[config.mk]
export PLATFORM = ihp-sg13g2
export DESIGN_NAME = uart_rx_ctrl_flat
export DESIGN_NICKNAME = d
export VERILOG_FILES = /design/src/rtl/uart_rx_ctrl_if.sv /design/src/rtl/uart_rx_ctrl.sv /design/src/flat_wrapper.sv
export SDC_FILE = /design/constraint.sdc
export NUM_CORES = 1
export LEC_CHECK = 0
export BUFFER_PORTS_ARGS = -buffer_cell sg13g2_buf_2
export CORE_MARGIN = 20
export CORE_UTILIZATION = 39
export CTS_CLUSTER_SIZE = 7
export DETAILED_ROUTE_END_ITERATION = 7
export PLACE_DENSITY = 0.64
export SLEW_MARGIN = 25
export SYNTH_ARGS = -nofsm -noshare
export SYNTH_HDL_FRONTEND = slang
export SYNTH_SLANG_ARGS = --single-unit
[constraint.sdc]
create_clock -name clk -period 3 [get_ports clk]
set_input_delay 0.45 -clock clk [delete_from_list [all_inputs] [get_ports clk]]
set_output_delay 0.45 -clock clk [all_outputs]
set_load 0.02 [all_outputs]
[src/rtl/uart_rx_ctrl_if.sv]
// Host/receive-core bundle for uart_rx_ctrl.
// err_cnt is present only when UART_RX_ERR_CNT_EN is defined.
interface uart_rx_ctrl_if;
    logic       cfg_wr;
    logic [5:0] cfg_prescale;
    logic       cfg_par_en;
    logic       cfg_par_typ;
    logic       rx_busy;
    logic       rx_valid;
    logic [7:0] rx_data;
    logic       rx_par_err;
    logic       rx_stp_err;
    logic       rx_enable;
    logic [5:0] prescale;
    logic       par_en;
    logic       par_typ;
    logic       cfg_pending;
    logic       host_rd;
    logic [7:0] host_data;
    logic [1:0] host_err;
    logic       host_empty;
    logic [2:0] fifo_cnt;
    logic       overrun;
    logic       ovr_clr;
`ifdef UART_RX_ERR_CNT_EN
    logic [7:0] err_cnt;
`endif

    modport slave (
        input  cfg_wr, cfg_prescale, cfg_par_en, cfg_par_typ,
        input  rx_busy, rx_valid, rx_data, rx_par_err, rx_stp_err,
        input  host_rd, ovr_clr,
        output rx_enable, prescale, par_en, par_typ, cfg_pending,
        output host_data, host_err, host_empty, fifo_cnt, overrun
`ifdef UART_RX_ERR_CNT_EN
        , output err_cnt
`endif
    );

    modport master (
        output cfg_wr, cfg_prescale, cfg_par_en, cfg_par_typ,
        output rx_busy, rx_valid, rx_data, rx_par_err, rx_stp_err,
        output host_rd, ovr_clr,
        input  rx_enable, prescale, par_en, par_typ, cfg_pending,
        input  host_data, host_err, host_empty, fifo_cnt, overrun
`ifdef UART_RX_ERR_CNT_EN
        , input err_cnt
`endif
    );
endinterface

[src/rtl/uart_rx_ctrl.sv]
// UART receive controller: safe shadow-configuration hand-over plus 4-entry FWFT frame FIFO.
// Optional feature macro: UART_RX_ERR_CNT_EN adds a saturating error-frame counter (err_cnt).
module uart_rx_ctrl (
    input logic          clk,
    input logic          RST,
    uart_rx_ctrl_if.slave bus
);
    typedef enum logic [1:0] {
        OFF   = 2'd0,
        RUN   = 2'd1,
        DRAIN = 2'd2,
        APPLY = 2'd3
    } state_e;

    state_e     state_q, state_d;
    logic [5:0] shd_pre_q, shd_pre_d;
    logic       shd_pen_q, shd_pen_d;
    logic       shd_pty_q, shd_pty_d;
    logic [5:0] pre_q, pre_d;
    logic       pen_q, pen_d;
    logic       pty_q, pty_d;
    logic       pend_q, pend_d;
    logic       rx_en_q, rx_en_d;
    logic       cfg_ok_s;

    logic [9:0] mem_q [4];
    logic [1:0] wptr_q, rptr_q;
    logic [2:0] cnt_q, cnt_d;
    logic       ovr_q;
    logic       push_s, pop_s, full_s, wr_s, ovr_set_s;

    assign cfg_ok_s = bus.cfg_wr && ((bus.cfg_prescale == 6'd8) ||
                      (bus.cfg_prescale == 6'd16) || (bus.cfg_prescale == 6'd32));

    // Next-state, shadow capture and active-configuration hand-over.
    always_comb begin
        state_d   = state_q;
        shd_pre_d = shd_pre_q;
        shd_pen_d = shd_pen_q;
        shd_pty_d = shd_pty_q;
        pre_d     = pre_q;
        pen_d     = pen_q;
        pty_d     = pty_q;
        pend_d    = pend_q;
        if (cfg_ok_s) begin
            shd_pre_d = bus.cfg_prescale;
            shd_pen_d = bus.cfg_par_en;
            shd_pty_d = bus.cfg_par_typ;
        end else begin
            shd_pre_d = shd_pre_q;
        end
        case (state_q)
            OFF: begin
                if (pend_q && !bus.rx_busy) state_d = APPLY;
                else                        state_d = OFF;
            end
            RUN: begin
                if (pend_q) state_d = bus.rx_busy ? DRAIN : APPLY;
                else        state_d = RUN;
            end
            DRAIN: begin
                if (bus.rx_busy) state_d = DRAIN;
                else             state_d = APPLY;
            end
            APPLY: begin
                // A frame that started on the RUN->APPLY edge must not see settings change under it.
                if (bus.rx_busy || cfg_ok_s) state_d = DRAIN;
                else                         state_d = RUN;
                if (!bus.rx_busy) begin
                    pre_d  = shd_pre_q;
                    pen_d  = shd_pen_q;
                    pty_d  = shd_pty_q;
                    pend_d = 1'b0;
                end else begin
                    pend_d = pend_q;
                end
            end
            default: state_d = OFF;
        endcase
        if (cfg_ok_s) pend_d = 1'b1;
        else          pend_d = pend_d;
        rx_en_d = (state_d == RUN) || (state_d == DRAIN);
    end

    // Controller state, shadow and active configuration registers.
    always_ff @(posedge clk or negedge RST) begin
        if (!RST) begin
            state_q   <= OFF;
            shd_pre_q <= 6'd8;
            shd_pen_q <= 1'b0;
            shd_pty_q <= 1'b0;
            pre_q     <= 6'd8;
            pen_q     <= 1'b0;
            pty_q     <= 1'b0;
            pend_q    <= 1'b0;
            rx_en_q   <= 1'b0;
        end else begin
            state_q   <= state_d;
            shd_pre_q <= shd_pre_d;
            shd_pen_q <= shd_pen_d;
            shd_pty_q <= shd_pty_d;
            pre_q     <= pre_d;
            pen_q     <= pen_d;
            pty_q     <= pty_d;
            pend_q    <= pend_d;
            rx_en_q   <= rx_en_d;
        end
    end

    assign push_s    = bus.rx_valid && rx_en_q;
    assign pop_s     = bus.host_rd && (cnt_q != 3'd0);
    assign full_s    = (cnt_q == 3'd4);
    assign wr_s      = push_s && (!full_s || pop_s);
    assign ovr_set_s = push_s && full_s && !pop_s;

    // Occupancy update; a write and a pop in the same cycle cancel out.
    always_comb begin
        cnt_d = cnt_q;
        case ({wr_s, pop_s})
            2'b10:   cnt_d = cnt_q + 3'd1;
            2'b01:   cnt_d = cnt_q - 3'd1;
            default: cnt_d = cnt_q;
        endcase
    end

    // FIFO storage; contents are don't-care until written, head is masked when empty.
    always_ff @(posedge clk) begin
        if (wr_s) mem_q[wptr_q] <= {bus.rx_stp_err, bus.rx_par_err, bus.rx_data};
    end

    // FIFO pointers, occupancy and sticky overrun.
    always_ff @(posedge clk or negedge RST) begin
        if (!RST) begin
            wptr_q <= 2'd0;
            rptr_q <= 2'd0;
            cnt_q  <= 3'd0;
            ovr_q  <= 1'b0;
        end else begin
            if (wr_s)  wptr_q <= wptr_q + 2'd1;
            if (pop_s) rptr_q <= rptr_q + 2'd1;
            cnt_q <= cnt_d;
            if (ovr_set_s)        ovr_q <= 1'b1;
            else if (bus.ovr_clr) ovr_q <= 1'b0;
        end
    end

`ifdef UART_RX_ERR_CNT_EN
    logic [7:0] err_cnt_q;

    // Saturating count of accepted frames carrying a parity or stop error.
    always_ff @(posedge clk or negedge RST) begin
        if (!RST) begin
            err_cnt_q <= 8'd0;
        end else if (bus.ovr_clr) begin
            err_cnt_q <= 8'd0;
        end else if (push_s && (bus.rx_par_err || bus.rx_stp_err) && (err_cnt_q != 8'hFF)) begin
            err_cnt_q <= err_cnt_q + 8'd1;
        end
    end

    assign bus.err_cnt = err_cnt_q;
`endif

    assign bus.rx_enable   = rx_en_q;
    assign bus.prescale    = pre_q;
    assign bus.par_en      = pen_q;
    assign bus.par_typ     = pty_q;
    assign bus.cfg_pending = pend_q;
    assign bus.host_empty  = (cnt_q == 3'd0);
    assign bus.fifo_cnt    = cnt_q;
    assign bus.overrun     = ovr_q;
    assign bus.host_data   = (cnt_q == 3'd0) ? 8'd0 : mem_q[rptr_q][7:0];
    assign bus.host_err    = (cnt_q == 3'd0) ? 2'd0 : mem_q[rptr_q][9:8];
endmodule

[src/flat_wrapper.sv]
// flat-port wrapper written by rule: the top's interface ports become plain ports
module uart_rx_ctrl_flat 
  (clk, RST, bus_cfg_wr, bus_cfg_prescale, bus_cfg_par_en, bus_cfg_par_typ, bus_rx_busy, bus_rx_valid, bus_rx_data, bus_rx_par_err, bus_rx_stp_err, bus_host_rd, bus_ovr_clr, bus_rx_enable, bus_prescale, bus_par_en, bus_par_typ, bus_cfg_pending, bus_host_data, bus_host_err, bus_host_empty, bus_fifo_cnt, bus_overrun);
  uart_rx_ctrl_if bus_i ();
  input logic clk;
  input logic RST;
  input wire logic [$bits(bus_i.cfg_wr)-1:0] bus_cfg_wr;
  input wire logic [$bits(bus_i.cfg_prescale)-1:0] bus_cfg_prescale;
  input wire logic [$bits(bus_i.cfg_par_en)-1:0] bus_cfg_par_en;
  input wire logic [$bits(bus_i.cfg_par_typ)-1:0] bus_cfg_par_typ;
  input wire logic [$bits(bus_i.rx_busy)-1:0] bus_rx_busy;
  input wire logic [$bits(bus_i.rx_valid)-1:0] bus_rx_valid;
  input wire logic [$bits(bus_i.rx_data)-1:0] bus_rx_data;
  input wire logic [$bits(bus_i.rx_par_err)-1:0] bus_rx_par_err;
  input wire logic [$bits(bus_i.rx_stp_err)-1:0] bus_rx_stp_err;
  input wire logic [$bits(bus_i.host_rd)-1:0] bus_host_rd;
  input wire logic [$bits(bus_i.ovr_clr)-1:0] bus_ovr_clr;
  output wire logic [$bits(bus_i.rx_enable)-1:0] bus_rx_enable;
  output wire logic [$bits(bus_i.prescale)-1:0] bus_prescale;
  output wire logic [$bits(bus_i.par_en)-1:0] bus_par_en;
  output wire logic [$bits(bus_i.par_typ)-1:0] bus_par_typ;
  output wire logic [$bits(bus_i.cfg_pending)-1:0] bus_cfg_pending;
  output wire logic [$bits(bus_i.host_data)-1:0] bus_host_data;
  output wire logic [$bits(bus_i.host_err)-1:0] bus_host_err;
  output wire logic [$bits(bus_i.host_empty)-1:0] bus_host_empty;
  output wire logic [$bits(bus_i.fifo_cnt)-1:0] bus_fifo_cnt;
  output wire logic [$bits(bus_i.overrun)-1:0] bus_overrun;
  assign bus_i.cfg_wr = bus_cfg_wr;
  assign bus_i.cfg_prescale = bus_cfg_prescale;
  assign bus_i.cfg_par_en = bus_cfg_par_en;
  assign bus_i.cfg_par_typ = bus_cfg_par_typ;
  assign bus_i.rx_busy = bus_rx_busy;
  assign bus_i.rx_valid = bus_rx_valid;
  assign bus_i.rx_data = bus_rx_data;
  assign bus_i.rx_par_err = bus_rx_par_err;
  assign bus_i.rx_stp_err = bus_rx_stp_err;
  assign bus_i.host_rd = bus_host_rd;
  assign bus_i.ovr_clr = bus_ovr_clr;
  assign bus_rx_enable = bus_i.rx_enable;
  assign bus_prescale = bus_i.prescale;
  assign bus_par_en = bus_i.par_en;
  assign bus_par_typ = bus_i.par_typ;
  assign bus_cfg_pending = bus_i.cfg_pending;
  assign bus_host_data = bus_i.host_data;
  assign bus_host_err = bus_i.host_err;
  assign bus_host_empty = bus_i.host_empty;
  assign bus_fifo_cnt = bus_i.fifo_cnt;
  assign bus_overrun = bus_i.overrun;
  uart_rx_ctrl u_core (.clk(clk), .RST(RST), .bus(bus_i));
endmodule
Word level (Yosys, flattened, before mapping)
Memory sizes are Yosys's and may differ from the RTL's.
Index checks and enable logic that the tools add are counted.

storage, ports and cells
  word-level logic and storage cells = 69
  bits in writable memories = 40
  output and inout port bits = 25
  flip-flop bits (word level) = 28
  memories = 1
  input bits = 25

cells by class
  equality and inequality tests = 12
  add/subtract/negate cells = 4
  bitwise operators = 1
  reductions and logical operators = 23
  muxes and demuxes = 15

memory list
  name          depth  width  read ports  clocked after Yosys merged registers in  write ports  line                RTL
  u_core.mem_q  4      10     1           0                                        1            uart_rx_ctrl.sv:26  logic [9:0] mem_q [4];

operator list
  cell                                              count
  == test 2 bit, second input constant              4
  two-way mux 1 bit                                 8
  two-way mux 2 bit                                 4
  two-way mux 8 bit                                 1
  case mux 2 bit (4 select lines)                   1
  logical AND 1 bit                                 7
  == test 2 x 1 -> 1 bit, second input constant     3
  == test 6 x 4 -> 1 bit, second input constant     1
  == test 6 x 5 -> 1 bit, second input constant     1
  == test 6 bit, second input constant              1
  case mux 3 bit (2 select lines)                   1
  nonzero test 2 bit                                3
  logical OR 1 bit                                  5
  adder 2 x 1 -> 2 bit, second input constant       2
  AND reduction 2 bit                               2
  adder 3 x 1 -> 3 bit, second input constant       1
  == test 3 bit, second input constant              1
  logical NOT 1 bit                                 3
  logical NOT 3 bit                                 1
  nonzero test 3 bit                                1
  subtractor 3 x 1 -> 3 bit, second input constant  1
  logical NOT 2 bit                                 1
  != test 2 x 1 -> 1 bit, second input constant     1
  inverter 1 bit                                    1

Longest topological paths before layout
  depth in word-level cells = 9
  mapped depth = 6
  gate-level depth less buffers = 4

Least setup slack after synthesis
OpenSTA, ideal clock, no wires.

  path type = flip-flop to output port
  from = reg u_core.cnt_q[1], in the netlist u_core.bus.fifo_cnt[1]
  to = out bus_host_data[0]
  path buffers = 2
  stages on the path, launching flop included = 5
  arrival = 0.849 ns
  data required time = 2.550 ns
  slack = 1.701 ns
  cell sequence = dfrbpq_1 buf_4 nor3_1 buf_1 nor2b_1

on the way
  word-level cells in the longest chain between the ends = 2

RTL lines
  element                   line                 RTL
  start: declaration        uart_rx_ctrl.sv:28   logic [2:0] cnt_q, cnt_d;
  start signal: assignment  uart_rx_ctrl.sv:141  cnt_q <= cnt_d;
  logical NOT 3 bit         --
  named net bus_host_empty  flat_wrapper.sv:25   output wire logic [$bits(bus_i.host_empty)-1:0] bus_host_empty;
  two-way mux 8 bit         uart_rx_ctrl.sv:172  assign bus.host_data = (cnt_q == 3'd0) ? 8'd0 : mem_q[rptr_q][7:0];
  end: declaration          flat_wrapper.sv:23   output wire logic [$bits(bus_i.host_data)-1:0] bus_host_data;

The timed path passes the listed nets, and every way through them passes these cells.

Worst setup path after layout
  from = reg u_core.rptr_q[0]
  to = out bus_host_data[5]

on the way
  word-level cells in the longest chain between the ends = 2

RTL lines
  element                   line                 RTL
  start: declaration        uart_rx_ctrl.sv:27   logic [1:0] wptr_q, rptr_q;
  start signal: assignment  uart_rx_ctrl.sv:140  if (pop_s) rptr_q <= rptr_q + 2'd1;
  memory read (4 x 10 bit)  --
  two-way mux 8 bit         uart_rx_ctrl.sv:172

Every way passes these cells.

==> flow_metrics.tcl <==
set metrics [dict create \
    viasPerCell 5.61 \
    grt_pass1_vias 2172 \
    critPathLaunch "u_core.rptr_q[0]" \
    grt_max_degree 17 \
    clockBufferDepth 2 \
    worstSetupEndpointType "output pin" \
    cts_tree "built" \
    hold_viol_final 0 \
    regToRegSetupSlack_ps 1600 \
    period_minus_slack_ps 1990 \
    report.final.slew_viol_count 0 \
    yosysTopAreaCellShare 0.588 \
    ios 50 \
    avgSynthCellArea_um2 24.2 \
    clk_pin_slew_worst_paths_ps 30 \
    port_buffers 49 \
    wl_um 9140 \
    cellPowerDensity_nw_per_um2 510 \
    dp_hpwl_um 6720 \
    start_util 0.403 \
    relSlewSlack 0.814 \
    vias 1980 \
    rsz0062_at_grt "no" \
    core_area_um2 14100 \
    grt_usage 0.0509 \
    htree_num_levels 4 \
    syn_inst 234 \
    skew_ps 4.35 \
    cts.repair.resized 0 \
    grt_pass1_wl_um 14500 \
    die_w_um 161 \
    clock-sinks 68 \
    fin_tns_setup_ps 0 \
    first_iter_violations 87 \
    well_tap_count 0 \
    ys.flop_type "dfrbpq_1" \
    syn2layout_area_growth_pct 20.2 \
    worstSetupPathType "reg -> out" \
    synthTopCellsByCount "dfrbpq_1 (68), mux2_1 (50), nor2b_1 (14)" \
    drv_fanout 1 \
    yosysTopAreaCell "dfrbpq_1" \
    die-area_um2 25800 \
    grt-ovfl-total 0 \
    wl_per_cell_um 25.9 \
    layout.nets 368 \
    cp_max_fo 7 \
    nFillCells 799 \
    drt_pass1_iterations 4 \
    synthDistinctLibCells 30 \
    hp-start "bus_ovr_clr" \
    hold_buffers 0 \
    cp-start-kind "register" \
    antenna_found_initial 0 \
    worstPathRequired_ps 2550 \
    leakage_nw 496 \
    reg2reg_from "u_core.bus.fifo_cnt[2]" \
    dpl_cell_area_um2 6350 \
    num_rows 31 \
    drive_gt1_frac 0.195 \
    fmax_ghz 0.503 \
    hp-class "in -> reg" \
    post-place-ws_ps 1330 \
    status "finished with violations" \
    die-height_um 161 \
    max-cap-violations 0 \
    yosysWarnings 1 \
    vdd_drop_max_v 0.00736 \
    yosysMostFrequentCell "dfrbpq_1" \
    fin_area_um2 6810 \
    route.detailed.drc 0 \
    violations "fanout limit" \
    layout_setup_ws_ps 1010 \
    gp_congestion 0.527 \
    synthTopCellsByArea "dfrbpq_1 (59%), mux2_1 (16%), mux4_1 (6.7%)" \
    synth_area_um2 5660 \
    cts_buffers 17 \
    cts_root_buffer "buf_4" \
    period_share 0.663 \
    ys_seq_elements 68 \
    tightest_slew_ps 467 \
    synth_seq_area_share 0.588 \
    n_antenna_cell 0 \
    arrival_ps 1540 \
    insertion_delay_ps 330 \
    cts_setup_buffers 0 \
    ant_nets 0 \
    setup_viol 0 \
]
## layout by cell type (no fill, tap or decap), types with 3 or more instances in the layout
cell type	n
dfrbpq_1	68
mux2_1	50
buf_2	49
tiehi	40
inv_1	20
buf_8	16
nor2b_1	14
buf_1	13
o21ai_1	10
a21oi_1	10
mux4_1	10
nand2_1	7
nor2_1	5
xnor2_1	5
and2_1	5
nand3b_1	5
or2_1	3
nor3_1	3
nand2b_1	3
## worst max-delay path, cell delays in order (launching register included)
cell and delay, ps:
dfrbpq_1 350, buf_1 340, mux4_1 320, nor2b_1 80, buf_2 120
## worst paths after layout
kind	to	cells past startpoint
setup reg to reg	u_core.mem_q[2][1]	5
hold / removal	u_core.bus.overrun	2
max in group asynchronous	u_core.bus.fifo_cnt[0]	3
min in group asynchronous	u_core.shd_pre_q[4]	1
hold reg to reg	u_core.shd_pre_q[0]	1
setup / recovery	bus_host_data[5]	4
## cells by family (layout without fill, tap and decap cells)
family	Yosys count	count (layout)	share of synthesized area
xor+xnor	7	7	0.0179
mux	60	60	0.227
simple gates	54	54	0.0897
compound gates	25	25	0.0442
buf+inv	19	99	0.0311
other cells	1	40	0.00128
flops	68	68	0.588
## state kept, by name (all words and copies together) (netlist names), 2 cells and up
signal / cells
u_core.bus.fifo_cnt: 3
u_core.bus.prescale: 6
u_core.mem_q: 40
u_core.rptr_q: 2
u_core.shd_pre_q: 6
u_core.state_q: 2
u_core.wptr_q: 2
## power by group
part | switching [mW] | internal (mW)
clock | 0.262 | 0.413
combinational | 0.353 | 0.555
sequential | 0.165 | 1.72
total | 0.780 | 2.69
## final cells by class
class	count	area, um2	area share
Clock buffer	17	392	0.0576
Sequential cell	68	3330	0.489
Tie cell	40	290	0.0426
Multi-Input combinational cell	146	2150	0.315
Inverter	8	43.5	0.00639
Clock inverter	12	65.3	0.00959
Timing Repair Buffer	62	539	0.0791
## through the flow
stage	hold WS, ps	power (mW)	utilization	instances
2_1_floorplan	255	2.57	-	273
3_3_place_gp	264	2.81	0.452	324
3_5_place_dp	266	2.82	0.452	324
4_1_cts	250	3.51	0.484	353
5_1_grt	239	3.64	0.484	353
6_report	264	3.47	0.484	353
## routing by layer
metal | routed length, um | vias to the layer above | share of wire | track usage
Metal5 | 0 | - | 0 | 0
Metal4 | 74 | 0 | 0.0081 | 0
Metal3 | 4220 | 21 | 0.46 | 0.0825
Metal2 | 4850 | 879 | 0.53 | 0.126
Metal1 | - | 1080 | - | -
Note: power is estimated with default switching activity, not from simulation.
